[config.mk]
export PLATFORM = ihp-sg13g2
export DESIGN_NAME = forward_hazard_unit
export DESIGN_NICKNAME = d
export VERILOG_FILES = /design/src/rtl/hazard_pkg.sv /design/src/rtl/fwd_tag_pipe.sv /design/src/rtl/forward_hazard_unit.sv
export SDC_FILE = /design/constraint.sdc
export NUM_CORES = 1
export LEC_CHECK = 0
export BUFFER_PORTS_ARGS = -buffer_cell sg13g2_buf_2
export CAP_MARGIN = 20
export CORE_MARGIN = 20
export CORE_UTILIZATION = 43
export DETAILED_ROUTE_END_ITERATION = 16
export PLACE_DENSITY = 0.67
export REMOVE_ABC_BUFFERS = 1
export SYNTH_ARGS = -nofsm -noshare
export SYNTH_HDL_FRONTEND = slang
export SYNTH_SLANG_ARGS = --single-unit
[constraint.sdc]
create_clock -name clk -period 2.19 [get_ports clk]
set_input_delay 0.1095 -clock clk [delete_from_list [all_inputs] [get_ports clk]]
set_output_delay 0.1095 -clock clk [all_outputs]
set_load 0.01 [all_outputs]
[src/rtl/hazard_pkg.sv]
// Shared types and helpers for the forwarding / load-use hazard unit.
package hazard_pkg;

    // Widest register address the tag entry can carry; AW must not exceed it.
    localparam int MAX_AW = 8;

    // Select code meaning "read the operand from the register file".
    localparam int FWD_SEL_RF = 0;

    // One in-flight instruction as seen by the hazard logic.
    typedef struct packed {
        logic              valid;
        logic              regwrite;
        logic              isLoad;
        logic [MAX_AW-1:0] rd;
    } tagEntry_t;

    // Width of one forwarding select field: codes 0..depth.
    function automatic int selWidth(input int depth);
        return $clog2(depth + 1);
    endfunction

endpackage

[src/rtl/fwd_tag_pipe.sv]
// Shift register of destination tags, stage 0 = EX, stage DEPTH = last forwarding stage.
module fwd_tag_pipe
    import hazard_pkg::*;
#(
    parameter int DEPTH = 2
) (
    input  logic      clk,
    input  logic      rst_n,
    input  logic      hold,
    input  logic      bubble,
    input  tagEntry_t inTag,
    output tagEntry_t stages [0:DEPTH]
);

    // Advance every tag one stage unless frozen; stage 0 takes the ID tag or a bubble.
    always_ff @(posedge clk or negedge rst_n) begin
        if (!rst_n) begin
            for (int k = 0; k <= DEPTH; k++) begin
                stages[k] <= '0;
            end
        end else if (!hold) begin
            stages[0] <= bubble ? tagEntry_t'('0) : inTag;
            for (int k = 1; k <= DEPTH; k++) begin
                stages[k] <= stages[k-1];
            end
        end
    end

endmodule

[src/rtl/forward_hazard_unit.sv]
// Forwarding select and load-use stall generation for a MIPS-style pipeline,
// with a saturating stall counter for performance monitoring.
module forward_hazard_unit
    import hazard_pkg::*;
#(
    parameter int NUM_SRC   = 2,
    parameter int AW        = 5,
    parameter int FWD_DEPTH = 2,
    parameter int LOAD_LAT  = 2,
    parameter int CNT_W     = 16
) (
    input  logic                                   clk,
    input  logic                                   rst_n,
    input  logic                                   hold,
    input  logic                                   flush,
    input  logic                                   id_regwrite,
    input  logic                                   id_is_load,
    input  logic [AW-1:0]                          id_rd,
    input  logic [NUM_SRC*AW-1:0]                  id_src,
    input  logic [NUM_SRC-1:0]                     id_src_used,
    input  logic [NUM_SRC*AW-1:0]                  ex_src,
    output logic [NUM_SRC*selWidth(FWD_DEPTH)-1:0] fwd_sel,
    output logic                                   load_use_stall,
    output logic [CNT_W-1:0]                       stall_cnt
);

    localparam int SELW = selWidth(FWD_DEPTH);

    tagEntry_t idTag;
    tagEntry_t stages [0:FWD_DEPTH];
    logic      insertBubble;

    // A stage supplies a forwardable result for src when it writes a real register equal to src.
    function automatic logic producesReg(input tagEntry_t t, input logic [AW-1:0] src);
        return t.valid && t.regwrite && (t.rd != '0) && (t.rd == MAX_AW'(src));
    endfunction

    // A stage blocks an ID reader of src when it is a load targeting that register.
    function automatic logic pendingLoad(input tagEntry_t t, input logic [AW-1:0] src);
        return t.valid && t.isLoad && (t.rd != '0) && (t.rd == MAX_AW'(src));
    endfunction

    // Package the ID-stage instruction into a tag for stage 0.
    always_comb begin
        idTag          = '0;
        idTag.valid    = 1'b1;
        idTag.regwrite = id_regwrite;
        idTag.isLoad   = id_is_load;
        idTag.rd       = MAX_AW'(id_rd);
    end

    assign insertBubble = flush | load_use_stall;

    fwd_tag_pipe #(
        .DEPTH (FWD_DEPTH)
    ) tagPipe (
        .clk    (clk),
        .rst_n  (rst_n),
        .hold   (hold),
        .bubble (insertBubble),
        .inTag  (idTag),
        .stages (stages)
    );

    // Per operand, scan oldest to youngest so the youngest matching producer wins.
    always_comb begin
        fwd_sel = '0;
        for (int i = 0; i < NUM_SRC; i++) begin
            fwd_sel[i*SELW +: SELW] = SELW'(FWD_SEL_RF);
            for (int k = FWD_DEPTH; k >= 1; k--) begin
                if (producesReg(stages[k], ex_src[i*AW +: AW])) begin
                    fwd_sel[i*SELW +: SELW] = SELW'(k);
                end
            end
        end
    end

    // Stall ID when a used source depends on a load whose data is not yet forwardable.
    always_comb begin
        load_use_stall = 1'b0;
        for (int i = 0; i < NUM_SRC; i++) begin
            if (id_src_used[i]) begin
                for (int k = 0; k + 1 < LOAD_LAT; k++) begin
                    if (pendingLoad(stages[k], id_src[i*AW +: AW])) begin
                        load_use_stall = 1'b1;
                    end
                end
            end
        end
    end

    // Count honoured stall cycles, saturating at all-ones and frozen while the pipe holds.
    always_ff @(posedge clk or negedge rst_n) begin
        if (!rst_n) begin
            stall_cnt <= '0;
        end else if (!hold && load_use_stall && (stall_cnt != '1)) begin
            stall_cnt <= stall_cnt + CNT_W'(1);
        end
    end

endmodule

==> run metrics, run 1 <==
Achievable Freq=~710 MHz; layout net count=about 300; worst hold stages=3; Synth Cell Area=roughly 3800 um^2; insertion delay of the later-clocked pin in the worst-skew pair=0.22 ns; setup violators final=0; max-fanout violation count=0; core area=~8500 um^2; initial antenna violation count=0; CP Class=flip-flop to primary output; crit path DAT=between 1 and 1.5 ns; GRT Metal3 Usage=0.0886; clock-pin slew on the worst setup and hold paths=0.04 ns; Initial Util=0.450; Site Rows=24; CTS tree=built; port bufs=53; final WL=just under 7000 um; worst min-delay path category=input pin to flip-flop; first-pass GRT wire length=10900 um; leakage=~270 nW; DRC violations left=0; layout cell share with drive strength beyond 1=0.267; end point of the critical path=load_use_stall; RePlAce Congestion=0.525; Worst Path Required=approximately 2.1 ns; Die H=134 um; Final Hold Fails=0; Synth-to-Final Area Change=16.2%; Final Skew=0.00347 ns; WL Metal4=about 70 um; Logic pwr share=0.098; Reg-to-Reg Start=tagPipe.stages[22]$_DFFE_PN0N_; Buffers & Inverters on Critical Path=2; diode count=0; max incr delay on CP=0.23 ns; Die Area=roughly 18000 um^2; Ports=54; sequential share of power=0.696; busiest grt layer=Metal2; Sw Pwr=roughly 250 uW; Netlist cell types=31; crit-path cells=xor2_1, nor4_2, a22oi_1, buf_1, nor2b_1, buf_2; Setup crit start kind=flip-flop; drt first pass iters=4; CTS max path bufs=2; # Taps=0; internal reg-to-reg setup slack=0.81 ns; min Tclk post-route=1.42 ns; Main synth FF type=dfrbpq_1; htree depth=3; CP delay by family, top=buffers and inverters; Sw Ratio=0.168; WL per Instance=25.6 um; Peak VDD IR=5810 uV; FF+latch count, synth=38; r2r worst-path depth=7; Via Count=1547; RSZ-0062 raised after global routing=false; status=complete, no violations; Ys Warns=1; largest net degree at the start of global routing=9; Setup TNS=0 ns; Die Wd=134 um; WP depth=6; Mapped Cells=195; critical path fanouts, max=8; Avg Cell Area, Syn=19.6 um^2; Slowest cell on crit path=dfrbpq_1; max-cap viol count=0; Metal3 routed WL=3000 um; Root Driver=buf_4; reg-to-reg critical path endpoint=tagPipe.stages[24]$_DFFE_PN0N_; clk sinks=38; Worst-Margin Slew=0.279 ns; via-per-instance ratio=~5.8; fill cell count=around 500; 1st-iter DRT viols=67; hold slack=0.0681 ns; Global Route Metal2 Usage=0.141; Clock power frac=0.206; sequential fraction of the synthesis area=0.488; Pwr Density=331 nW/um^2; Worst Setup SP=tagPipe.stages[22]$_DFFE_PN0N_; CTS buffer count=9; Metal2 wire length=3720 um; Overflow after GRT=0; kind of end point of the critical path=primary output; antenna-violating nets left=0; CTS resizes=0; headroom to the max-slew limit=0.889; DPL Wire Length=5570 um; vias in the first global route=1677; # hold bufs at CTS=0; Cell Int Power=1.22 mW; post-CTS setup buffer count=0; GRT Resource Usage Total=0.0557; Metal4 usage in global routing=0; final critical-path share of the clock period=0.647; fin. max-slew vios=0
worst reg2reg max path: stages (launching register included):
cell,delay [ns]
dfrbpq_1,0.23
xor2_1,0.13
nor4_2,0.15
a22oi_1,0.15
buf_1,0.18
nor2b_1,0.12
buf_1,0.20
o21ai_1,0.10
cell type report:
class | instances | area [um^2] | share of cell area
Sequential cell | 38 | 1860 | 0.420
Multi-Input combinational cell | 144 | 1820 | 0.410
Timing Repair Buffer | 66 | 575 | 0.130
Clock buffer | 9 | 131 | 0.0294
Inverter | 7 | 39.9 | 0.00900
Clock inverter | 2 | 10.9 | 0.00245
cells by family (layout without fill, tap and decap cells):
family                    after synthesis  in the layout  share of synthesized area
and+or+nand+nor                        74             74                      0.211
xor gates and xnor gates               44             44                      0.167
AOI/OAI and AO/OA                      12             12                     0.0314
buffers and inverters                  13             84                     0.0361
muxes                                  14             14                     0.0665
DFF                                    38             38                      0.488
routing by layer:
metal / up-vias / part of all wire
Metal3: 10 / 0.44
Metal5: - / 0.0026
Metal2: 677 / 0.55
Metal4: 3 / 0.010
Metal1: 857 / -
cell usage after synthesis, drive strengths merged (2+ instances only):
cell / instances / area, um^2
and2: 3 / 27.2
and4: 6 / 87.1
buf: 6 / 98.0
dfrbpq: 38 / 1860
inv: 7 / 39.9
mux2: 14 / 254
nand2: 15 / 112
nand2b: 3 / 27.2
nand3: 7 / 63.5
nand3b: 7 / 88.9
nand4: 4 / 43.5
nor2: 2 / 14.5
nor3: 7 / 63.5
nor4: 15 / 218
o21ai: 9 / 81.6
xnor2: 15 / 218
xor2: 29 / 421
power groups by stage:
| stage | sequential, mW | combinational (mW) | clock [mW] |
|---|---|---|---|
| after floorplan | 1.02 | 0.0889 | 0 |
| after global placement | 1.03 | 0.144 | 0 |
| after detailed placement | 1.03 | 0.145 | 0 |
| after CTS | 1.02 | 0.146 | 0.314 |
| after global routing | 1.03 | 0.160 | 0.336 |
| final | 1.02 | 0.145 | 0.302 |
cell usage in the layout, fill, tap and decap left out, drive strengths merged, types with 2 or more instances in the layout:
master  instances
nor3            7
mux2           14
nor4           15
nand4           4
nand2b          3
dfrbpq         38
xnor2          15
nor2            2
buf            75
and2            3
and4            6
nand3           7
inv             9
nand2          15
nand3b          7
o21ai           9
xor2           29
worst min path at each step:
stage                                    from                             end  slack (ns)
3_3_place_gp   tagPipe.stages[30]$_DFFE_PN0N_  tagPipe.stages[30]$_DFFE_PN0N_        0.27
3_5_place_dp   tagPipe.stages[30]$_DFFE_PN0N_  tagPipe.stages[30]$_DFFE_PN0N_        0.28
6_report                           id_is_load  tagPipe.stages[30]$_DFFE_PN0N_        0.07
5_1_grt                            id_is_load  tagPipe.stages[30]$_DFFE_PN0N_        0.05
2_1_floorplan                            hold  tagPipe.stages[13]$_DFFE_PN0N_        0.18
4_1_cts                            id_is_load  tagPipe.stages[30]$_DFFE_PN0N_        0.06
state kept, by name, summed over array words and instances, names as in the netlist:
name            count
tagPipe.stages     22
stall_cnt          16
stage by stage:
stage / power [mW] / cell area, um^2 / worst slack, ns / std cells / utilization
after global placement: 1.18 / 4290 / 0.862 / 255 / 0.506
after CTS: 1.48 / 4440 / 0.744 / 266 / 0.522
final: 1.47 / 4440 / 0.773 / 266 / 0.522
after floorplan: 1.11 / 3720 / 0.719 / 189 / -
after global routing: 1.52 / 4440 / 0.610 / 266 / 0.522
after detailed placement: 1.18 / 4290 / 0.821 / 255 / 0.506
Note: power is estimated with default switching activity, not from simulation.
==> run 2, diff against run 1 <==
--- a/config.mk
+++ b/config.mk
@@ -5,12 +5,13 @@
 export SDC_FILE = /design/constraint.sdc
 export NUM_CORES = 1
 export LEC_CHECK = 0
+export ABC_AREA = 1
 export BUFFER_PORTS_ARGS = -buffer_cell sg13g2_buf_2
 export CAP_MARGIN = 20
 export CORE_MARGIN = 20
 export CORE_UTILIZATION = 43
 export DETAILED_ROUTE_END_ITERATION = 16
-export PLACE_DENSITY = 0.67
+export PLACE_DENSITY = 0.69
 export REMOVE_ABC_BUFFERS = 1
 export SYNTH_ARGS = -nofsm -noshare
 export SYNTH_HDL_FRONTEND = slang
==> constraint.sdc (replaced) <==
create_clock -name clk -period 1.3 [get_ports clk]
set_input_delay 0.065 -clock clk [delete_from_list [all_inputs] [get_ports clk]]
set_output_delay 0.065 -clock clk [all_outputs]
set_load 0.01 [all_outputs]
==> run metrics, run 2 <==
Main synth FF type=dfrbpq_1 (unchanged); max-fanout violation count=0 (unchanged); DRC violations left=0 (unchanged); Overflow after GRT=0 (unchanged); final worst setup slack=-0.131 ns (was 0.773 ns); GRT Resource Usage Total=0.0632 (was 0.0557); critical path fanouts, max=7 (was 8); most common cell after layout, fill and taps aside=buf_2 (unchanged); failing checks=negative setup slack; status=finished, violations left (was complete, no violations); Die Wd=137 um (was 134 um); max-cap viol count=0 (unchanged); Die H=137 um (was 134 um); post-place setup slack=-0.0644 ns (was 0.821 ns); Mapped Cells=258 (was 195); filler-free cell count of the finished design=373 (was 266); area share of the largest cell type after synthesis=0.464 (was 0.488); Via Count=1999 (was 1547); CTS tree=built (unchanged); Achievable Freq=around 700 MHz; sequential fraction of the synthesis area=0.464 (was 0.488); Post-synth top cells=nand2_1, dfrbpq_1, inv_1 (was dfrbpq_1, xor2_1, xnor2_1); RePlAce Congestion=0.489 (was 0.525); Site Rows=24 (unchanged); Final Skew=0.00682 ns (was 0.00347 ns); DPL Wire Length=6440 um (was 5570 um); layout net count=406 (was 299); final critical-path share of the clock period=1.10; Peak VDD IR=4770 uV (was 5810 uV); min Tclk post-route=1.43 ns; Setup TNS=-1.84 ns (was 0 ns); CTS buffer count=9 (unchanged); via-per-instance ratio=5.36 (was 5.82); # Taps=0 (unchanged); top post-synthesis cells by area=dfrbpq_1, nand2_1, xnor2_1 (was dfrbpq_1, xor2_1, mux2_1); crit path DAT=1.54 ns (was 1.31 ns); Ports=54 (unchanged); fill cell count=491 (was 502); Root Driver=buf_4 (unchanged); fin. max-slew vios=0 (unchanged); kind of end point of the critical path=flip-flop (was primary output); commonest non-fill, non-tap cells in the layout=buf_2, buf_1, dfrbpq_1 (was buf_2, dfrbpq_1, xor2_1); dpl cells=343 (was 255); port bufs=53 (unchanged); CP Class=flip-flop to flip-flop (was flip-flop to primary output); Worst-Margin Slew=0.239 ns (was 0.279 ns); first-pass GRT wire length=12900 um (was 10900 um); Final Core Density=0.593 (was 0.522); Avg Cell Area, Syn=15.5 um^2 (was 19.6 um^2); Netlist cell types=28 (was 31); final WL=8190 um (was 6810 um); Post-DP Area=4690 um^2 (was 4290 um^2); FF+latch count, synth=38 (unchanged); vias in the first global route=2114 (was 1677); antenna-violating nets left=0 (unchanged); CTS max path bufs=2 (unchanged); Die Area=18700 um^2 (was 18000 um^2); layout cell share with drive strength beyond 1=0.298 (was 0.267); Pwr Density=482 nW/um^2 (was 331 nW/um^2); Largest Register=tagPipe.stages (unchanged); Final Hold Fails=0 (unchanged); clk sinks=38 (unchanged); Setup crit start kind=flip-flop (unchanged); Synth Cell Area=4010 um^2 (was 3820 um^2); Initial Util=0.460 (was 0.450); Ys Warns=1 (unchanged); RSZ-0062 raised after global routing=true (was false); worst min-delay path category=input pin to flip-flop (unchanged); setup violators final=16 (was 0); Regs by FF count=tagPipe.stages (22), stall_cnt (16) (unchanged); Worst Path Required=1.41 ns (was 2.08 ns); drt first pass iters=4 (unchanged); clock-pin slew on the worst setup and hold paths=0.04 ns (about the same); Synth-to-Final Area Change=28.7% (was 16.2%); WL per Instance=22.0 um (was 25.6 um); leakage=245 nW (was 271 nW); core area=8710 um^2 (was 8490 um^2); leading area contributor after synthesis=dfrbpq_1 (unchanged); headroom to the max-slew limit=0.905 (was 0.889); largest net degree at the start of global routing=9 (unchanged); 1st-iter DRT viols=98 (was 67); most frequent cell after synthesis=nand2_1 (was dfrbpq_1); number of flip-flops in the largest register=22 (unchanged); diode count=0 (unchanged); htree depth=3 (unchanged); post-route cell area=5160 um^2 (was 4440 um^2); insertion delay of the later-clocked pin in the worst-skew pair=0.23 ns (was 0.22 ns); initial antenna violation count=0 (unchanged)
-- run 2: cell count changes after synthesis, moves of 5 or more --
| cell | change |
|---|---|
| o21ai_1 | +11 |
| nand3b_1 | -5 |
| nand2_1 | +25 |
| and4_1 | -6 |
| nand2_2 | +14 |
| inv_1 | +19 |
| nor4_2 | -5 |
| mux2_1 | -9 |
| nor2_1 | +8 |
| nand3_1 | +17 |
| xor2_1 | -19 |
| nor2b_1 | +7 |
-- run 2: worst max-delay path, stage by stage, from the launching register on --
cell      delay [ns]
dfrbpq_1        0.20
inv_2           0.04
nor3_2          0.11
nand4_1         0.16
nor3_2          0.11
nand3_1         0.13
nor3_2          0.08
nand3_1         0.15
buf_8           0.13
buf_8           0.08
nand2_2         0.03
nand2_2         0.05
nand2_2         0.04
-- run 2: where the power goes --
group	switching, mW	internal, mW	total (mW)
sequential	0.0474	1.66	1.71
combinational	0.118	0.137	0.255
clock	0.263	0.258	0.521
-- run 2: final timing paths --
check                           slack (ns)                           start  cells after the start                             end
worst max-delay path                 -0.13        stall_cnt[2]$_DFFE_PN0P_                     12        stall_cnt[8]$_DFFE_PN0P_
worst min-delay path                  0.02                     id_regwrite                      3  tagPipe.stages[31]$_DFFE_PN0N_
worst max register to register       -0.13        stall_cnt[2]$_DFFE_PN0P_                     12        stall_cnt[8]$_DFFE_PN0P_
worst min register to register        0.30  tagPipe.stages[30]$_DFFE_PN0N_                      2  tagPipe.stages[30]$_DFFE_PN0N_
max in group asynchronous             0.81                           rst_n                      3  tagPipe.stages[14]$_DFFE_PN0N_
min in group asynchronous             0.07                           rst_n                      1        stall_cnt[3]$_DFFE_PN0P_
-- run 2: routing by layer --
| metal | wire length (um) | global-route usage | share of wire | vias to the layer above |
|---|---|---|---|---|
| Metal5 | 0 | 0 | 0 | - |
| Metal4 | 110 | 0 | 0.013 | 0 |
| Metal3 | 3190 | 0.0906 | 0.39 | 18 |
| Metal2 | 4900 | 0.172 | 0.60 | 871 |
| Metal1 | - | - | - | 1110 |
-- run 2: kinds of logic (layout without fill, tap and decap cells) --
family,after synthesis,count (layout),synth area share
buffers and inverters,33,148,0.0643
xor gates and xnor gates,27,27,0.0977
muxes,5,5,0.0226
DFF,38,38,0.464
AOI/OAI and AO/OA,26,26,0.0615
and+or+nand+nor,129,129,0.290
-- run 2: repair_timing --
item | CTS | global route
hold buffers | 4 | 2
setup buffers | 9 | 7
resized for setup | 8 | 20
pin swaps | 1 | 7
hold endpoints to repair | 4 | 2
setup endpoints to repair | 16 | 25
-- run 2: final cells by class --
type / instances / area, um^2 / share of cell area
clock inverter: 2 / 10.9 / 0.00211
multi-input combinational: 187 / 1970 / 0.381
sequential: 38 / 1860 / 0.361
inverter: 25 / 143 / 0.0278
clock buffer: 9 / 131 / 0.0253
timing repair buffer: 112 / 1050 / 0.203
-- run 2: per-stage QoR --
stage	power [mW]	hold slack, ns
2_1_floorplan	1.85	0.146
5_1_grt	2.58	0.00726
3_3_place_gp	1.96	0.234
6_report	2.49	0.0212
3_5_place_dp	1.97	0.237
4_1_cts	2.50	0.000321
==> run 3, diff against run 2 <==
--- a/config.mk
+++ b/config.mk
@@ -8,7 +8,6 @@
 export ABC_AREA = 1
 export BUFFER_PORTS_ARGS = -buffer_cell sg13g2_buf_2
 export CAP_MARGIN = 20
-export CORE_MARGIN = 20
 export CORE_UTILIZATION = 43
 export DETAILED_ROUTE_END_ITERATION = 16
 export PLACE_DENSITY = 0.69
==> run metrics, run 3 (synthesis results as in run 2) <==
status=finished, violations left (unchanged); failing checks=negative setup slack (unchanged); dpl cells=348 (was 343); CP Class=flip-flop to flip-flop (unchanged); crit-path cells=nand2_2, nor3_2, nand4_1, nor3_2, nand3_1, buf_1, buf_2, nor2_2, nand3_1, buf_2, nor2b_2, a21o_1 (was inv_2, nor3_2, nand4_1, nor3_2, nand3_1, nor3_2, nand3_1, buf_8, buf_8, nand2_2, nand2_2, nand2_2); Final Skew=0.00342 ns (was 0.00682 ns); leakage=267 nW (was 245 nW); Largest Register=tagPipe.stages (unchanged); RePlAce Congestion=0.499 (was 0.489); Die H=132 um (was 137 um); Initial Util=0.442 (was 0.460); Cell Int Power=2.06 mW (about the same); crit path DAT=1.52 ns (was 1.54 ns); Die Wd=132 um (was 137 um); CTS max path bufs=2 (unchanged); clk sinks=38 (unchanged); filler-free cell count of the finished design=374 (was 373); diode count=0 (unchanged); number of flip-flops in the largest register=22 (unchanged); critical path fanouts, max=2 (was 7); first-pass GRT wire length=12700 um (was 12900 um); max-cap viol count=0 (unchanged); drt first pass iters=4 (unchanged); port bufs=53 (unchanged); # Taps=0 (unchanged); CTS tree=built (unchanged); largest net degree at the start of global routing=9 (unchanged); Root Driver=buf_4 (unchanged); Worst-Margin Slew=0.263 ns (was 0.239 ns); fill cell count=538 (was 491); Peak VDD IR=2620 uV (was 4770 uV); Regs by FF count=tagPipe.stages (22), stall_cnt (16) (unchanged); vias in the first global route=2133 (was 2114); Achievable Freq=710 MHz (was 699 MHz); headroom to the max-slew limit=0.895 (was 0.905); Pwr Density=486 nW/um^2 (was 482 nW/um^2); Slowest cell on crit path=dfrbpq_2 (was dfrbpq_1); DPL Wire Length=6180 um (was 6440 um); most common cell after layout, fill and taps aside=buf_2 (unchanged); setup violators final=16 (unchanged); CTS buffer count=9 (unchanged); sequential share of power=0.688 (about the same); fin. max-slew vios=0 (unchanged); final critical-path share of the clock period=1.08 (was 1.10); core area=9070 um^2 (was 8710 um^2); GRT Resource Usage Total=0.0647 (was 0.0632); Sw Pwr=432 uW (was 428 uW); Worst Path Required=1.41 ns (about the same); Metal4 usage in global routing=0 (unchanged); RSZ-0062 raised after global routing=true (unchanged); Die Area=17300 um^2 (was 18700 um^2); Global Route Metal2 Usage=0.175 (was 0.172); Sw Ratio=0.173 (was 0.172); WL per Instance=20.6 um (was 22.0 um); Buffers & Inverters on Critical Path=3 (unchanged); max-fanout violation count=0 (unchanged); commonest non-fill, non-tap cells in the layout=buf_2, buf_1, nand2_1 (was buf_2, buf_1, dfrbpq_1); clock-pin slew on the worst setup and hold paths=0.04 ns (about the same); layout cell share with drive strength beyond 1=0.294 (was 0.298); Worst Setup SP=stall_cnt[0]$_DFFE_PN0P_ (was stall_cnt[2]$_DFFE_PN0P_); GRT Metal3 Usage=0.0943 (was 0.0906); Clock power frac=0.209 (about the same); Pwr Total=2.49 mW (about the same); final worst setup slack=-0.108 ns (was -0.131 ns); max incr delay on CP=0.19 ns (was 0.20 ns); busiest grt layer=Metal2 (unchanged); hold_sp=id_rd[1] (was id_regwrite); Setup crit start kind=flip-flop (unchanged); Via Count=1988 (was 1999); min Tclk post-route=1.41 ns (was 1.43 ns); antenna-violating nets left=0 (unchanged); Logic pwr share=0.103 (was 0.102); layout net count=407 (was 406); Reg-to-Reg Start=stall_cnt[0]$_DFFE_PN0P_ (was stall_cnt[2]$_DFFE_PN0P_); Overflow after GRT=0 (unchanged); Site Rows=25 (was 24); htree depth=3 (unchanged); kind of end point of the critical path=flip-flop (unchanged); DRC violations left=0 (unchanged); Ports=54 (unchanged); insertion delay of the later-clocked pin in the worst-skew pair=0.23 ns (about the same); Final Hold Fails=0 (unchanged); 1st-iter DRT viols=91 (was 98); final WL=7690 um (was 8190 um); CP delay by family, top=simple AND/OR/NAND/NOR gates (unchanged); via-per-instance ratio=5.32 (was 5.36); Synth-to-Final Area Change=27.8% (was 28.7%); initial antenna violation count=0 (unchanged); worst min-delay path category=input pin to flip-flop (unchanged)
## run 3: stage by stage
step                utilization  instance area (um^2)  setup TNS [ns]  worst slack [ns]  hold slack [ns]
floorplan                     -                  3890           -7.70            -0.583            0.146
global placement          0.521                  4730          -0.302           -0.0356            0.234
detailed placement        0.521                  4730          -0.675            -0.109            0.235
CTS                       0.553                  5020           -1.25           -0.0911        0.0000982
global route              0.565                  5130           -3.28            -0.225          0.00253
finish                    0.565                  5130           -1.03            -0.108          0.00880
## run 3: path summary, 6_finish.rpt
kind | end | slack (ns) | cells after the start
max | stall_cnt[15]$_DFFE_PN0P_ | -0.11 | 12
min | tagPipe.stages[23]$_DFFE_PN0N_ | 0.009 | 3
max reg2reg | stall_cnt[15]$_DFFE_PN0P_ | -0.11 | 12
min reg2reg | tagPipe.stages[20]$_DFFE_PN0N_ | 0.30 | 2
max in group asynchronous | tagPipe.stages[12]$_DFFE_PN0N_ | 0.86 | 3
min in group asynchronous | stall_cnt[3]$_DFFE_PN0P_ | 0.19 | 2
## run 3: what timing repair did
action,CTS,global route
setup buffers,6,5
hold buffers,5,0
endpoints found under the setup margin,22,26
pin swaps,2,5
resized for setup,7,17
hold endpoints to repair,5,0
## run 3: metal layers
metal / wire, um / share of wire
Metal2: 4520 / 0.59
Metal3: 3100 / 0.40
Metal4: 61 / 0.0079
Metal5: 0 / 0
## run 3: cell type report
class	count	area, um^2	share of cell area
Multi-Input combinational cell	187	1960	0.382
Sequential cell	38	1870	0.364
Timing Repair Buffer	113	1010	0.197
Inverter	25	149	0.0290
Clock buffer	9	131	0.0255
Clock inverter	2	10.9	0.00212
## run 3: worst reg2reg max path, stage delays in order, from the launching register on
cell and delay, ns:
dfrbpq_2 0.19, nand2_2 0.05, nor3_2 0.09, nand4_1 0.16
nor3_2 0.11, nand3_1 0.10, buf_1 0.09, buf_2 0.08
nor2_2 0.05, nand3_1 0.09, buf_2 0.11, nor2b_2 0.07
a21o_1 0.11
## run 3: power groups by stage
stage | clock network (mW) | registers, mW | logic, mW
after global routing | 0.589 | 1.72 | 0.287
after floorplan | 0 | 1.72 | 0.132
final | 0.522 | 1.71 | 0.257
after global placement | 0 | 1.73 | 0.229
after CTS | 0.543 | 1.71 | 0.250
after detailed placement | 0 | 1.73 | 0.237
